The PDK used here is IHP SG13G2 with a modified .lib file: the timing, capacitance and power values were changed, while the .lef, .gds and wire RC files are unchanged. All results below are for the modified .lib, and differ from what the original PDK gives.

$ cat config.mk
export PLATFORM = ihp-sg13g2
export DESIGN_NAME = sm_seq_divider
export DESIGN_NICKNAME = d
export VERILOG_FILES = /design/src/rtl/sm_seq_divider.sv
export SDC_FILE = /design/constraint.sdc
export NUM_CORES = 1
export LEC_CHECK = 0
export BUFFER_PORTS_ARGS = -buffer_cell sg13g2_buf_4
export CAP_MARGIN = 20
export CORE_MARGIN = 18
export CORE_UTILIZATION = 52
export CTS_BUF_LIST = sg13g2_buf_8
export CTS_CLUSTER_DIAMETER = 50
export DETAILED_ROUTE_END_ITERATION = 10
export GPL_ROUTABILITY_DRIVEN = 0
export LIB_FILES = /design/modified/sg13g2_stdcell_typ_1p20V_25C.lib
export MAX_ROUTING_LAYER = Metal4
export PLACE_DENSITY = 0.86
export SYNTH_ARGS = -nofsm -noshare
export SYNTH_HDL_FRONTEND = slang
export SYNTH_SLANG_ARGS = --single-unit
$ cat constraint.sdc
create_clock -name clk -period 0.8 [get_ports clk]
set_clock_uncertainty 0.15 [all_clocks]
set_input_delay 0.04 -clock clk [delete_from_list [all_inputs] [get_ports clk]]
set_output_delay 0.04 -clock clk [all_outputs]
set_load 0.01 [all_outputs]
$ cat src/rtl/sm_seq_divider.sv
// sm_seq_divider
//   Multi-cycle sign-magnitude integer divider. A restoring shift-subtract
//   datapath produces one quotient bit per clock, MSB first. Results are in
//   sign-magnitude form, truncated toward zero. A zero divisor is flagged and
//   bypasses the iteration entirely.
//
// Ports
//   clk, rst          : clock; asynchronous active-high reset
//   start             : request a division (sampled only while idle)
//   dividend_mag/sign : dividend operand (sign 1 = negative)
//   divisor_mag/sign  : divisor operand (sign 1 = negative)
//   busy              : high while a division is in progress (CALC, FIN)
//   done              : one-cycle pulse, results newly updated
//   quotient_mag/sign : registered quotient
//   remainder_mag/sign: registered remainder
//   div_by_zero       : registered, last completed operation had divisor 0
module sm_seq_divider #(
  parameter int W = 3
) (
  input  logic         clk,
  input  logic         rst,
  input  logic         start,
  input  logic [W-1:0] dividend_mag,
  input  logic         dividend_sign,
  input  logic [W-1:0] divisor_mag,
  input  logic         divisor_sign,
  output logic         busy,
  output logic         done,
  output logic [W-1:0] quotient_mag,
  output logic         quotient_sign,
  output logic [W-1:0] remainder_mag,
  output logic         remainder_sign,
  output logic         div_by_zero
);

  localparam int CW = (W > 1) ? $clog2(W) : 1;

  localparam logic [1:0] S_IDLE = 2'd0;
  localparam logic [1:0] S_CALC = 2'd1;
  localparam logic [1:0] S_FIN  = 2'd2;

  // Suppress negative zero: a sign only survives on a nonzero magnitude.
  function automatic logic sign_fix(input logic s, input logic [W-1:0] mag);
    return s & (|mag);
  endfunction

  // Control state
  logic [1:0]    state_q, state_d;
  logic [CW-1:0] cnt_q, cnt_d;

  // Working datapath registers (no reset: only meaningful after an accept)
  logic [W-1:0]  dvd_q, dvd_d;
  logic [W-1:0]  dvs_q, dvs_d;
  logic [W-1:0]  rem_q, rem_d;
  logic [W-1:0]  quo_q, quo_d;
  logic          dvd_sign_q, dvd_sign_d;
  logic          dvs_sign_q, dvs_sign_d;

  // Output registers
  logic [W-1:0]  quotient_mag_q, quotient_mag_d;
  logic          quotient_sign_q, quotient_sign_d;
  logic [W-1:0]  remainder_mag_q, remainder_mag_d;
  logic          remainder_sign_q, remainder_sign_d;
  logic          div_by_zero_q, div_by_zero_d;

  // One restoring step
  logic [W:0]    trial;
  logic          trial_ge;
  logic [W-1:0]  rem_step;
  logic [W-1:0]  quo_step;

  always_comb begin
    trial    = {rem_q, dvd_q[W-1]};
    trial_ge = (trial >= {1'b0, dvs_q});
    // When trial >= divisor the difference is < divisor, so the low W bits
    // of the subtraction are exact.
    rem_step = trial_ge ? (trial[W-1:0] - dvs_q) : trial[W-1:0];
    quo_step = {quo_q[W-2:0], trial_ge};
  end

  always_comb begin
    state_d          = state_q;
    cnt_d            = cnt_q;
    dvd_d            = dvd_q;
    dvs_d            = dvs_q;
    rem_d            = rem_q;
    quo_d            = quo_q;
    dvd_sign_d       = dvd_sign_q;
    dvs_sign_d       = dvs_sign_q;
    quotient_mag_d   = quotient_mag_q;
    quotient_sign_d  = quotient_sign_q;
    remainder_mag_d  = remainder_mag_q;
    remainder_sign_d = remainder_sign_q;
    div_by_zero_d    = div_by_zero_q;

    case (state_q)
      S_IDLE: begin
        if (start) begin
          dvd_d      = dividend_mag;
          dvs_d      = divisor_mag;
          dvd_sign_d = dividend_sign;
          dvs_sign_d = divisor_sign;
          rem_d      = '0;
          quo_d      = '0;
          cnt_d      = CW'(W - 1);
          if (divisor_mag == '0) begin
            // Fast path: results are published on the accept edge itself.
            quotient_mag_d   = '1;
            quotient_sign_d  = 1'b1;
            remainder_mag_d  = '1;
            remainder_sign_d = 1'b1;
            div_by_zero_d    = 1'b1;
            state_d          = S_FIN;
          end else begin
            state_d = S_CALC;
          end
        end
      end

      S_CALC: begin
        rem_d = rem_step;
        quo_d = quo_step;
        dvd_d = {dvd_q[W-2:0], 1'b0};
        if (cnt_q == '0) begin
          quotient_mag_d   = quo_step;
          quotient_sign_d  = sign_fix(dvd_sign_q ^ dvs_sign_q, quo_step);
          remainder_mag_d  = rem_step;
          remainder_sign_d = sign_fix(dvd_sign_q, rem_step);
          div_by_zero_d    = 1'b0;
          state_d          = S_FIN;
        end else begin
          cnt_d = cnt_q - CW'(1);
        end
      end

      S_FIN: begin
        state_d = S_IDLE;
      end

      default: begin
        state_d = S_IDLE;
      end
    endcase
  end

  always_ff @(posedge clk or posedge rst) begin
    if (rst) begin
      state_q          <= S_IDLE;
      cnt_q            <= '0;
      quotient_mag_q   <= '0;
      quotient_sign_q  <= 1'b0;
      remainder_mag_q  <= '0;
      remainder_sign_q <= 1'b0;
      div_by_zero_q    <= 1'b0;
    end else begin
      state_q          <= state_d;
      cnt_q            <= cnt_d;
      quotient_mag_q   <= quotient_mag_d;
      quotient_sign_q  <= quotient_sign_d;
      remainder_mag_q  <= remainder_mag_d;
      remainder_sign_q <= remainder_sign_d;
      div_by_zero_q    <= div_by_zero_d;
    end
  end

  always_ff @(posedge clk) begin
    dvd_q      <= dvd_d;
    dvs_q      <= dvs_d;
    rem_q      <= rem_d;
    quo_q      <= quo_d;
    dvd_sign_q <= dvd_sign_d;
    dvs_sign_q <= dvs_sign_d;
  end

  assign busy           = (state_q != S_IDLE);
  assign done           = (state_q == S_FIN);
  assign quotient_mag   = quotient_mag_q;
  assign quotient_sign  = quotient_sign_q;
  assign remainder_mag  = remainder_mag_q;
  assign remainder_sign = remainder_sign_q;
  assign div_by_zero    = div_by_zero_q;

endmodule
$ cat ihp-sg13g2_excerpts/config.mk
# Some lines of ihp-sg13g2/config.mk
# A value set with ?= is a default, which the design's own settings replace.
export DONT_USE_CELLS += \
sg13g2_lgcp_1 \
sg13g2_sighold \
sg13g2_slgcp_1 \
sg13g2_dfrbp_2
export IO_PLACER_V ?= Metal2
export IO_PLACER_H ?= Metal3
export MIN_ROUTING_LAYER    ?= Metal2
export MAX_ROUTING_LAYER    ?= Metal5
$ cat ihp-sg13g2_excerpts/tech.lef
# Some lines of ihp-sg13g2/lef/sg13g2_tech.lef
LAYER Metal1
  TYPE ROUTING ;
  DIRECTION HORIZONTAL ;
  PITCH 0.42 ;
  WIDTH 0.16 ;
END Metal1
LAYER Metal2
  TYPE ROUTING ;
  DIRECTION VERTICAL ;
  PITCH 0.48 ;
  WIDTH 0.20 ;
END Metal2
LAYER Metal3
  TYPE ROUTING ;
  DIRECTION HORIZONTAL ;
  PITCH 0.42 ;
  WIDTH 0.20 ;
END Metal3
LAYER Metal4
  TYPE ROUTING ;
  DIRECTION VERTICAL ;
  PITCH 0.48 ;
  WIDTH 0.20 ;
END Metal4
LAYER Metal5
  TYPE ROUTING ;
  DIRECTION HORIZONTAL ;
  PITCH 0.42 ;
  WIDTH 0.20 ;
END Metal5
# Some lines of ihp-sg13g2/lef/sg13g2_stdcell.lef
SITE CoreSite
  CLASS CORE ;
  SIZE 0.48 BY 3.78 ;
END CoreSite
$ cat ihp-sg13g2_excerpts/setRC.tcl
# Some lines of ihp-sg13g2/setRC.tcl
# kohm/um and pF/um, for estimates until the routed wires are extracted.
set_layer_rc -layer Metal2 -resistance 2.53519E-03 -capacitance 1.69121E-04
set_layer_rc -layer Metal3 -resistance 1.54329E-03 -capacitance 1.82832E-04
set_layer_rc -layer Metal4 -resistance 6.31424E-04 -capacitance 1.66454E-04
set_layer_rc -layer Metal5 -resistance 6.84051E-04 -capacitance 8.57431E-05
set_wire_rc -signal -resistance 2.07259E-03 -capacitance 1.73072E-04
set_wire_rc -clock -resistance 2.48603E-03 -capacitance 1.44812E-04
$ cat ihp-sg13g2_excerpts/modified/cells.lib
/* modified .lib: these are not the original PDK's values */
/* An excerpt, not the whole library; the values are the modified ones that the flow read. It holds,
   for a selection of cell families, the type with the most instances after synthesis. It also
   covers part of the worst setup path after synthesis. Some of that path's arcs have their delay
   table, with only the index points near the path's slews and loads. Where several tables fit an
   arc's edges, the slowest sets its delay; tables that set no delay on this path are left out. The
   other tables are samples, cut to their first index points. Everything else is left out. */
/* /design/modified/sg13g2_stdcell_typ_1p20V_25C.lib (modified) */
library (sg13g2_stdcell_typ_1p20V_25C) {
  delay_model : table_lookup;
  capacitive_load_unit (1,pf);
  leakage_power_unit : "1pW";
  time_unit : "1ns";
  voltage_unit : "1V";
  nom_voltage : 1.2;
  power_lut_template (POWER_7x7ds1) {
    variable_1 : input_transition_time;
    variable_2 : total_output_net_capacitance;
  }
  lu_table_template (TIMING_DELAY_7x7ds1) {
    variable_1 : input_net_transition;
    variable_2 : total_output_net_capacitance;
  }
  power_lut_template (passive_POWER_7x1ds1) {
    variable_1 : input_transition_time;
  }
  cell (sg13g2_a21oi_1) {
    area : 9.072;
    pin (Y) {
      direction : "output";
      function : "!((A1*A2)+B1)";
      max_capacitance : 0.3;
      timing () {
        related_pin : "A2";
        timing_sense : negative_unate;
        timing_type : combinational;
        cell_fall (TIMING_DELAY_7x7ds1) {
          index_1 ("0.0186, 0.0966, 0.174");
          index_2 ("0.001, 0.0234");
          values ( \
            "0.0262358, 0.0829458", \
            "0.0435151, 0.10535", \
            "0.0548735, 0.124754" \
          );
        }
      }
    }
    pin (A1) {
      direction : "input";
      capacitance : 0.00424963;
    }
    pin (A2) {
      direction : "input";
      capacitance : 0.00429978;
    }
    pin (B1) {
      direction : "input";
      capacitance : 0.00405839;
    }
  }
  cell (sg13g2_a22oi_1) {
    area : 10.8486;
    cell_leakage_power : 180.525;
    pin (Y) {
      direction : "output";
      function : "!((A1*A2)+(B1*B2))";
      max_capacitance : 0.3;
      internal_power () {
        related_pin : "B2";
        rise_power (POWER_7x7ds1) {
          index_1 ("0.0186, 0.0966, 0.174");
          index_2 ("0.001, 0.0234, 0.039");
          values ( \
            "0.00504238, 0.00551852, 0.00549553", \
            "0.00452637, 0.00507791, 0.00519564", \
            "0.00462849, 0.00504009, 0.00502346" \
          );
        }
      }
    }
    pin (A1) {
      direction : "input";
      capacitance : 0.00437609;
    }
    pin (A2) {
      direction : "input";
      capacitance : 0.00436492;
    }
    pin (B1) {
      direction : "input";
      capacitance : 0.0042834;
    }
    pin (B2) {
      direction : "input";
      capacitance : 0.0042517;
    }
  }
  cell (sg13g2_and2_1) {
    area : 9.072;
    cell_leakage_power : 229.809;
    pin (X) {
      direction : "output";
      function : "(A*B)";
      max_capacitance : 0.3;
    }
    pin (A) {
      direction : "input";
      capacitance : 0.0030765;
    }
    pin (B) {
      direction : "input";
      capacitance : 0.00306871;
    }
  }
  cell (sg13g2_and3_1) {
    area : 12.7008;
    pin (X) {
      direction : "output";
      function : "(A*B*C)";
      max_capacitance : 0.3;
      timing () {
        related_pin : "B";
        timing_sense : positive_unate;
        timing_type : combinational;
        cell_rise (TIMING_DELAY_7x7ds1) {
          index_1 ("0.0186, 0.0966");
          index_2 ("0.001, 0.0234");
          values ( \
            "0.0664002, 0.116963", \
            "0.0869533, 0.137999" \
          );
        }
      }
    }
    pin (A) {
      direction : "input";
      capacitance : 0.00306822;
    }
    pin (B) {
      direction : "input";
      capacitance : 0.00304244;
    }
    pin (C) {
      direction : "input";
      capacitance : 0.0030522;
    }
  }
  cell (sg13g2_buf_4) {
    area : 14.5152;
    cell_leakage_power : 384.584;
    pin (X) {
      direction : "output";
      function : "A";
      max_capacitance : 1.2;
      timing () {
        related_pin : "A";
        timing_sense : positive_unate;
        timing_type : combinational;
        cell_rise (TIMING_DELAY_7x7ds1) {
          index_1 ("0.0186, 0.0966, 0.174");
          index_2 ("0.001, 0.0936");
          values ( \
            "0.0389745, 0.0805596", \
            "0.0619091, 0.104145", \
            "0.078138, 0.121734" \
          );
        }
      }
    }
    pin (A) {
      direction : "input";
      capacitance : 0.0053311;
    }
  }
  cell (sg13g2_dfrbpq_1) {
    area : 48.9888;
    cell_leakage_power : 857.667;
    pin (Q) {
      direction : "output";
      function : "IQ";
      max_capacitance : 0.3;
      timing () {
        related_pin : "CLK";
        timing_sense : non_unate;
        timing_type : rising_edge;
        cell_rise (TIMING_DELAY_7x7ds1) {
          index_1 ("0.0186, 0.0966, 0.174");
          index_2 ("0.0234, 0.039");
          values ( \
            "0.141796, 0.169518", \
            "0.166209, 0.194006", \
            "0.18256, 0.210349" \
          );
        }
      }
    }
    pin (CLK) {
      direction : "input";
      capacitance : 0.00396064;
      internal_power () {
        rise_power (passive_POWER_7x1ds1) {
          index_1 ("0.0186, 0.0966, 0.174");
          values ( \
            "0.0169016, 0.0163106, 0.016351" \
          );
        }
      }
    }
    pin (D) {
      direction : "input";
      capacitance : 0.00203006;
    }
    pin (RESET_B) {
      direction : "input";
      capacitance : 0.00727392;
    }
    ff (IQ,IQN) {
      clear : "RESET_B'";
      clocked_on : "CLK";
      next_state : "D";
    }
  }
  cell (sg13g2_inv_1) {
    area : 5.4432;
    cell_leakage_power : 74.3438;
    pin (Y) {
      direction : "output";
      function : "!(A)";
      max_capacitance : 0.3;
      timing () {
        related_pin : "A";
        timing_sense : negative_unate;
        timing_type : combinational;
        cell_rise (TIMING_DELAY_7x7ds1) {
          index_1 ("0.0186, 0.0966, 0.174");
          index_2 ("0.001, 0.0234");
          values ( \
            "0.0121332, 0.0500892", \
            "0.0235017, 0.0751536", \
            "0.029181, 0.0950077" \
          );
        }
      }
    }
    pin (A) {
      direction : "input";
      capacitance : 0.00418648;
    }
  }
  cell (sg13g2_mux2_1) {
    area : 18.144;
    cell_leakage_power : 221.705;
    pin (X) {
      direction : "output";
      function : "(!S*A0)+(S*A1)";
      max_capacitance : 0.3;
      timing () {
        related_pin : "A0";
        timing_sense : positive_unate;
        timing_type : combinational;
        cell_rise (TIMING_DELAY_7x7ds1) {
          index_1 ("0.0186, 0.0966, 0.174");
          index_2 ("0.001, 0.0234");
          values ( \
            "0.0676534, 0.128128", \
            "0.0980647, 0.158824", \
            "0.118759, 0.180283" \
          );
        }
      }
    }
    pin (A0) {
      direction : "input";
      capacitance : 0.00344788;
    }
    pin (A1) {
      direction : "input";
      capacitance : 0.00357692;
    }
    pin (S) {
      direction : "input";
      capacitance : 0.00626238;
    }
  }
  cell (sg13g2_nand2b_1) {
    area : 9.072;
    cell_leakage_power : 131.19;
    pin (Y) {
      direction : "output";
      function : "!(!A_N*B)";
      max_capacitance : 0.3;
      timing () {
        related_pin : "A_N";
        timing_sense : positive_unate;
        timing_type : combinational;
        cell_rise (TIMING_DELAY_7x7ds1) {
          index_1 ("0.0186, 0.0966");
          index_2 ("0.001, 0.0234");
          values ( \
            "0.0354211, 0.0799428", \
            "0.0580999, 0.10301" \
          );
        }
      }
    }
    pin (A_N) {
      direction : "input";
      capacitance : 0.00316147;
    }
    pin (B) {
      direction : "input";
      capacitance : 0.00426577;
    }
  }
  cell (sg13g2_nor2_1) {
    area : 7.2576;
    cell_leakage_power : 106.971;
    pin (Y) {
      direction : "output";
      function : "!(A+B)";
      max_capacitance : 0.3;
    }
    pin (A) {
      direction : "input";
      capacitance : 0.00316231;
    }
    pin (B) {
      direction : "input";
      capacitance : 0.00303582;
    }
  }
  cell (sg13g2_nor3_1) {
    area : 9.072;
    pin (Y) {
      direction : "output";
      function : "!(A+B+C)";
      max_capacitance : 0.3;
      timing () {
        related_pin : "C";
        timing_sense : negative_unate;
        timing_type : combinational;
        cell_fall (TIMING_DELAY_7x7ds1) {
          index_1 ("0.0186, 0.0966");
          index_2 ("0.001, 0.0234, 0.039");
          values ( \
            "0.0157503, 0.0483826, 0.0702979", \
            "0.0312994, 0.0788324, 0.102747" \
          );
        }
      }
    }
    pin (A) {
      direction : "input";
      capacitance : 0.00313142;
    }
    pin (B) {
      direction : "input";
      capacitance : 0.00314315;
    }
    pin (C) {
      direction : "input";
      capacitance : 0.00301471;
    }
  }
  cell (sg13g2_o21ai_1) {
    area : 9.072;
    cell_leakage_power : 119.042;
    pin (Y) {
      direction : "output";
      function : "!((A1+A2)*B1)";
      max_capacitance : 0.3;
      timing () {
        related_pin : "A1";
        timing_sense : negative_unate;
        timing_type : combinational;
        cell_rise (TIMING_DELAY_7x7ds1) {
          index_1 ("0.0186, 0.0966, 0.174");
          index_2 ("0.001, 0.0234, 0.039");
          values ( \
            "0.0340892, 0.11405, 0.168802", \
            "0.0486276, 0.130576, 0.185473", \
            "0.0580808, 0.14472, 0.199817" \
          );
        }
      }
      internal_power () {
        related_pin : "B1";
        rise_power (POWER_7x7ds1) {
          index_1 ("0.0186, 0.0966, 0.174");
          index_2 ("0.001, 0.0234, 0.039");
          values ( \
            "0.00186423, 0.00242956, 0.00242117", \
            "0.00169541, 0.00216974, 0.00221264", \
            "0.00185863, 0.00201051, 0.0021606" \
          );
        }
      }
    }
    pin (A1) {
      direction : "input";
      capacitance : 0.00445045;
    }
    pin (A2) {
      direction : "input";
      capacitance : 0.00440959;
    }
    pin (B1) {
      direction : "input";
      capacitance : 0.00423671;
    }
  }
  cell (sg13g2_or2_1) {
    area : 9.072;
    cell_leakage_power : 127.533;
    pin (X) {
      direction : "output";
      function : "(A+B)";
      max_capacitance : 0.3;
      timing () {
        related_pin : "B";
        timing_sense : positive_unate;
        timing_type : combinational;
        cell_fall (TIMING_DELAY_7x7ds1) {
          index_1 ("0.0186, 0.0966, 0.174");
          index_2 ("0.001, 0.0234, 0.039");
          values ( \
            "0.0550504, 0.0965088, 0.119457", \
            "0.0755053, 0.117517, 0.140673", \
            "0.0900128, 0.132995, 0.1563" \
          );
        }
      }
    }
    pin (A) {
      direction : "input";
      capacitance : 0.00244406;
    }
    pin (B) {
      direction : "input";
      capacitance : 0.00227415;
    }
  }
  cell (sg13g2_tiehi) {
    area : 7.2576;
    cell_leakage_power : 101.035;
    pin (L_HI) {
      direction : "output";
      function : "1";
    }
  }
  cell (sg13g2_xnor2_1) {
    area : 14.5152;
    cell_leakage_power : 276.569;
    pin (Y) {
      direction : "output";
      function : "!(A^B)";
      max_capacitance : 0.3;
    }
    pin (A) {
      direction : "input";
      capacitance : 0.0075332;
    }
    pin (B) {
      direction : "input";
      capacitance : 0.00681834;
    }
  }
  cell (sg13g2_xor2_1) {
    area : 14.5152;
    pin (X) {
      direction : "output";
      function : "(A^B)";
      max_capacitance : 0.3;
      timing () {
        related_pin : "A";
        timing_sense : positive_unate;
        timing_type : combinational;
        when : "!B";
        cell_rise (TIMING_DELAY_7x7ds1) {
          index_1 ("0.0186, 0.0966");
          index_2 ("0.001, 0.0234, 0.039");
          values ( \
            "0.0409462, 0.117215, 0.168772", \
            "0.0619601, 0.137843, 0.189527" \
          );
        }
      }
    }
    pin (A) {
      direction : "input";
      capacitance : 0.00769866;
    }
    pin (B) {
      direction : "input";
      capacitance : 0.00688172;
    }
  }
}
The following results are with the modified .lib, not the original.
* Yosys cells after proc, flatten, opt, wreduce, memory -nomap -nowiden
Cells that the tools add are included.
Word-level totals: logic and storage cells 64, output and inout port bits 11, register bits 26
Operators by class: magnitude comparators 1, equality and inequality tests 6, bitwise gates (word level) 3, add/sub/neg operators 2, reductions and logical operators 12, multiplexer cells 27
Operator list (number):
- 3-bit case mux with 2 select lines | 4
- 3-bit 2-to-1 mux | 7
- 2-bit case mux with 2 select lines | 3
- 2-bit 2-to-1 mux | 5
- 2-bit != test, second input constant | 4
- 1-bit case mux with 2 select lines | 3
- 2-bit AND reduction | 3
- 3-bit OR reduction | 2
- 1-bit 2-to-1 mux | 5
- 4-bit by 3-bit greater-or-equal comparator with 1-bit output | 1
- 2-bit logical NOT | 2
- 4-bit AND reduction | 1
- 2-bit nonzero test | 2
- 3-bit logical NOT | 1
- 3-bit AND reduction | 1
- 3-bit subtractor | 1
- 1-bit bitwise AND | 2
- 2-bit by 1-bit equality test with 1-bit output, second input constant | 1
- 2-bit equality test, second input constant | 1
- 2-bit by 1-bit subtractor with 2-bit output, second input constant | 1
- 1-bit XOR | 1

* Longest topological paths before layout
depth in word-level cells 6, depth in mapped cells 7

* Worst setup path after synthesis
Ideal clock, no wire load.
kind register to register, from reg rem_q[1], to reg remainder_sign_q (netlist: remainder_sign), setup slack 0.023 ns, period minus slack after synthesis 0.777 ns, buffers on the path 0, cell stages (with the launch flop) 7, arrival time 0.550 ns, setup time 0.076 ns, data required time 0.574 ns, path through dfrbpq_1 xor2_1 nor3_1 or2_1 a22oi_1 and3_1 a21oi_1
Between the ends: longest elaborated chain between the ends 6, elaborated cells on any way between the ends 7, classes of those cells add/sub (1); order compare (1); mux (3); bitwise (1); reduce/logical (1)
RTL lines:
- start, declared | RTL line 54 | logic [W-1:0] rem_q, rem_d;
- start signal, assigned | RTL line 169 | rem_q <= rem_d;
- 4-bit by 3-bit greater-or-equal comparator with 1-bit output / 3-bit subtractor (equally long branches) | RTL line 74, 77
- 3-bit 2-to-1 mux * | RTL line 77 | rem_step = trial_ge ? (trial[W-1:0] - dvs_q) : trial[W-1:0];
- 3-bit OR reduction * | RTL line 44 | return s & (|mag);
- 1-bit bitwise AND * | RTL line 44
- 1-bit 2-to-1 mux * | RTL line 124 | if (cnt_q == '0) begin
- 1-bit case mux with 2 select lines * | RTL line 96 | case (state_q)
- end signal, assigned | RTL line 161 | remainder_sign_q <= remainder_sign_d;
- end, declared | RTL line 63 | logic remainder_sign_q, remainder_sign_d;
Mark *: on every way between the ends. The rest lies on a longest branch, timed or not. The select of a mux whose other input is x is not followed. A chain may end at the register's enable or synchronous reset.

* Final worst setup path
from reg dvs_q[0], to reg remainder_sign_q (netlist: remainder_sign)
Between the ends: longest elaborated chain between the ends 6, elaborated cells on any way between the ends 7, classes of those cells add/sub (1); order compare (1); mux (3); bitwise (1); reduce/logical (1)
RTL lines:
- start, declared | RTL line 53 | logic [W-1:0] dvs_q, dvs_d;
- start signal, assigned | RTL line 168 | dvs_q <= dvs_d;
- 4-bit by 3-bit greater-or-equal comparator with 1-bit output / 3-bit subtractor (equally long branches) | RTL line 74, 77
- 3-bit 2-to-1 mux * | RTL line 77
- 3-bit OR reduction * | RTL line 44
- 1-bit bitwise AND * | RTL line 44
- 1-bit 2-to-1 mux * | RTL line 124
- 1-bit case mux with 2 select lines * | RTL line 96
Marks and branches as above.

* Cells and area after synthesis, for the excerpt's cell types
Cells by type:
- dfrbpq_1 | number 26, area of all instances 1273.7 um2
- o21ai_1 | number 14, area of all instances 127.0 um2
- inv_1 | number 13, area of all instances 70.8 um2
- a22oi_1 | number 9, area of all instances 97.6 um2
- a21oi_1 | number 9, area of all instances 81.6 um2
- nand2b_1 | number 6, area of all instances 54.4 um2
- xnor2_1 | number 5, area of all instances 72.6 um2
- nor2_1 | number 5, area of all instances 36.3 um2
- mux2_1 | number 4, area of all instances 72.6 um2
- nor3_1 | number 3, area of all instances 27.2 um2
- or2_1 | number 3, area of all instances 27.2 um2
- buf_4 | number 2, area of all instances 29.0 um2
- and2_1 | number 2, area of all instances 18.1 um2
- xor2_1 | number 1, area of all instances 14.5 um2
- and3_1 | number 1, area of all instances 12.7 um2
- tiehi | number 1, area of all instances 7.3 um2
- other types (14) | number 29, area of all instances 323.0 um2
- total | number 133, area of all instances 2345.7 um2

* Cell delays on the worst setup path before layout
Ideal clock, no wire load.
Launch: kind register to register, clock arrival at the launching flip-flop 0.0000 ns
Arcs:
- dfrbpq_1 | arc CLK to Q, transitions rise to rise, input transition 0.0000 ns, load capacitance 0.0334 pF, cell delay 0.1537 ns
- xor2_1 | arc A to X, transitions rise to rise, input transition 0.0916 ns, load capacitance 0.0148 pF, cell delay 0.1075 ns
- nor3_1 | arc C to Y, transitions rise to fall, input transition 0.0864 ns, load capacitance 0.0022 pF, cell delay 0.0318 ns
- or2_1 | arc B to X, transitions fall to fall, input transition 0.0209 ns, load capacitance 0.0041 pF, cell delay 0.0614 ns
- a22oi_1 | arc B1 to Y, transitions fall to rise, input transition 0.0200 ns, load capacitance 0.0122 pF, cell delay 0.0743 ns
- and3_1 | arc B to X, transitions rise to rise, input transition 0.0844 ns, load capacitance 0.0044 pF, cell delay 0.0914 ns
- a21oi_1 | arc A2 to Y, transitions rise to fall, input transition 0.0255 ns, load capacitance 0.0020 pF, cell delay 0.0304 ns
End of the path: arrival time 0.5505 ns, data required time 0.5736 ns, setup slack 0.0231 ns

The following results are with the modified .lib, not the original.
==> results_dict.tcl <==
set metrics [dict create \
    cts_max_level 2 \
    power_mw 8.63 \
    cp_slowest_cell "dfrbpq_2" \
    synth_comb_area_leader "compound AO/OA/AOI/OAI gates" \
    diodes 0 \
    worst_slew_pin_slew_ps 127 \
    drv_cap 0 \
    p_seq_frac 0.502 \
    criticalPathCategory "reg2reg" \
    die_h_um 103 \
    post-route-period-util 1.03 \
    synth-compound-area-share 0.165 \
    insertion_delay_ps 80 \
    ys_warn_count 1 \
    worstPathCellList "nor2b_2 -> a21oi_2 -> a21o_2 -> buf_1 -> xnor2_1 -> a21oi_1 -> a21oi_1" \
    drc 0 \
    power_frac_comb 0.372 \
    num_rows 17 \
    antenna_found_initial 0 \
    synthSimpleGateAreaFrac 0.156 \
    fillers 170 \
    setup_viol 3 \
    hold_slack_ps 18.7 \
    core_area_um2 4290 \
    dieArea_um2 10600 \
    drtIter0Drc 120 \
    synthXorXnorAreaFrac 0.0371 \
    boundaryPins 22 \
    status "complete, but fails checks" \
    grt.total_usage 0.0911 \
    vdd_drop_max_mv 18.8 \
    drive_above_1_share 0.246 \
    start_util 0.547 \
    final_cell_mix "25 x buf_1, 23 x dfrbpq_1, 22 x buf_4, 15 x inv_1, 14 x o21ai_1" \
    timing.critical_path.from "dvs_q[0]$_DFFE_PP_" \
    clkTransAtPathRegs_ps 20 \
    synth_area_um2 2350 \
    cts_num_sinks 26 \
    firstDrtPassIters 4 \
    violations "negative setup slack" \
    p_int_mw 6.43 \
    slew_headroom 0.949 \
    fin_crit_ps 820 \
    finalHoldViolCount 0 \
    switchingPower_mw 2.20 \
    grt_max_degree 9 \
    nWellTaps 0 \
    dp_hpwl_mm 3.38 \
    ys.flop_type "dfrbpq_1" \
    rsz0062_at_grt "true" \
    p_per_area_nw_per_um2 2650 \
    io_buffers 21 \
    clockRootBuffer "buf_8" \
    num_vias 1237 \
    reg2reg_from "dvs_q[0]$_DFFE_PP_" \
    total_leakage_power_nw 141 \
    syn_area_per_cell_um2 17.6 \
    crit_required_ps 650 \
    startpoint_type "flop" \
    ys_seq_area_frac 0.543 \
    setup_ws_ps -20.5 \
    clockBufferDepth 2 \
    worst_ep_arrival_time_ps 680 \
    netlist_instances 133 \
    max_stage_delay_ps 120 \
    fanout_violations 0 \
    grt_pass1_vias 1227 \
    area_growth_pct 38.7 \
    cts_tree "built" \
    p_sw_frac 0.255 \
    mostFrequentLayoutCell "buf_1" \
    synth-seq-cells 26 \
    hp-class "in2async" \
    muxShareOfSynthArea 0.0394 \
    grt_pass1_wl_mm 7.45 \
    vias_per_cell 5.86 \
    crit_top_cell "a21oi_1" \
    slew_violations 0 \
    wire_per_inst_um 22.6 \
    overflow 0 \
    reg2reg_slack_ps -20 \
    nNetsFinal 222 \
    final_antenna_net_count 0 \
    max_freq_ghz 1.22 \
    synthDistinctLibCells 30 \
    path_max_fanout 2 \
    critPathCaptureType "flop" \
    cts_buffers 5 \
    power.share.clock 0.126 \
    drt-total-wl_mm 4.77 \
    die_x_um 103 \
]
-- state kept, by name, indices dropped and copies added (netlist names), 2 cells and up --
signal         count
rem_q              3
quotient_mag       3
cnt_q              2
dvd_q              3
dvs_q              3
quo_q              2
remainder_mag      3
state_q            2
-- through the flow --
| stage | worst slack (ps) | setup TNS, ps | cells | util | cell area (um2) |
|---|---|---|---|---|---|
| finish | -20.5 | -54.8 | 211 | 0.759 | 3250 |
| CTS | 0.360 | 0 | 204 | 0.741 | 3180 |
| floorplan | 23.1 | 0 | 145 | - | 2430 |
| global placement | 11.4 | 0 | 184 | 0.668 | 2860 |
| detailed placement | -40.5 | -40.5 | 184 | 0.668 | 2860 |
| global route | -49.1 | -156 | 211 | 0.759 | 3250 |
-- final timing paths --
| kind | end | depth (start not counted) |
|---|---|---|
| setup / recovery | remainder_sign$_DFFE_PP0P_ | 7 |
| hold / removal | remainder_sign$_DFFE_PP0P_ | 2 |
| setup reg to reg | remainder_sign$_DFFE_PP0P_ | 7 |
| hold reg to reg | quotient_mag[1]$_DFFE_PP0P_ | 2 |
| max in group asynchronous | remainder_mag[1]$_DFFE_PP0P_ | 3 |
| min in group clk | quotient_mag[1]$_DFFE_PP0P_ | 2 |
-- cell type report --
class                           count  area, um2  area share
Clock buffer                        5        118      0.0363
Clock inverter                      2       10.9     0.00335
Inverter                           15       85.3      0.0262
Multi-Input combinational cell     87        954       0.293
Sequential cell                    26       1280       0.393
Tie cell                           13       94.3      0.0290
Timing Repair Buffer               63        711       0.219
-- kinds of logic (layout without fill, tap and decap cells) --
kind of cell / after synthesis / after routing
compound gates: 38 / 38
simple gates: 38 / 38
flops: 26 / 26
buf+inv: 19 / 85
xor+xnor: 6 / 6
mux: 5 / 5
other cells: 1 / 13
-- cell usage after synthesis (3+ instances only) --
cell,count,area share
a21o_1,3,0.016
a21oi_1,9,0.035
a22oi_1,9,0.042
dfrbpq_1,26,0.54
inv_1,13,0.030
mux2_1,4,0.031
nand2_1,4,0.012
nand2b_1,6,0.023
nand3_1,5,0.019
nor2_1,5,0.015
nor2b_2,3,0.016
nor3_1,3,0.012
nor3_2,3,0.021
o21ai_1,14,0.054
or2_1,3,0.012
xnor2_1,5,0.031
-- power groups by stage --
stage	clock network [mW]	logic, mW	registers [mW]
2_1_floorplan	0	1.82	4.28
3_3_place_gp	0	2.79	4.29
3_5_place_dp	0	2.86	4.32
4_1_cts	1.10	2.99	4.31
5_1_grt	1.16	3.45	4.38
6_report	1.08	3.21	4.33
-- per-layer routing --
metal	wire length, um	share of wire	global-route usage	vias up
Metal5	0	0	-	-
Metal4	279	0.058	0.00185	0
Metal3	1950	0.41	0.0876	46
Metal2	2540	0.53	0.185	569
Metal1	-	-	-	622
-- critical path: cells and delay by family (launching register included) --
family	cells	cell delay (ps)
AOI/OAI and AO/OA	4	280
DFF	1	120
and+or+nand+nor	1	90
xor gates and xnor gates	1	60
buffers and inverters	1	50
-- what timing repair did --
action	CTS	global route
gates resized for setup	2	6
setup buffers	4	7
pin swaps	0	7
setup endpoints to repair	1	10
hold buffers	9	0
endpoints found under the hold margin	11	0
No activity file was read; power rests on OpenSTA's default activity.
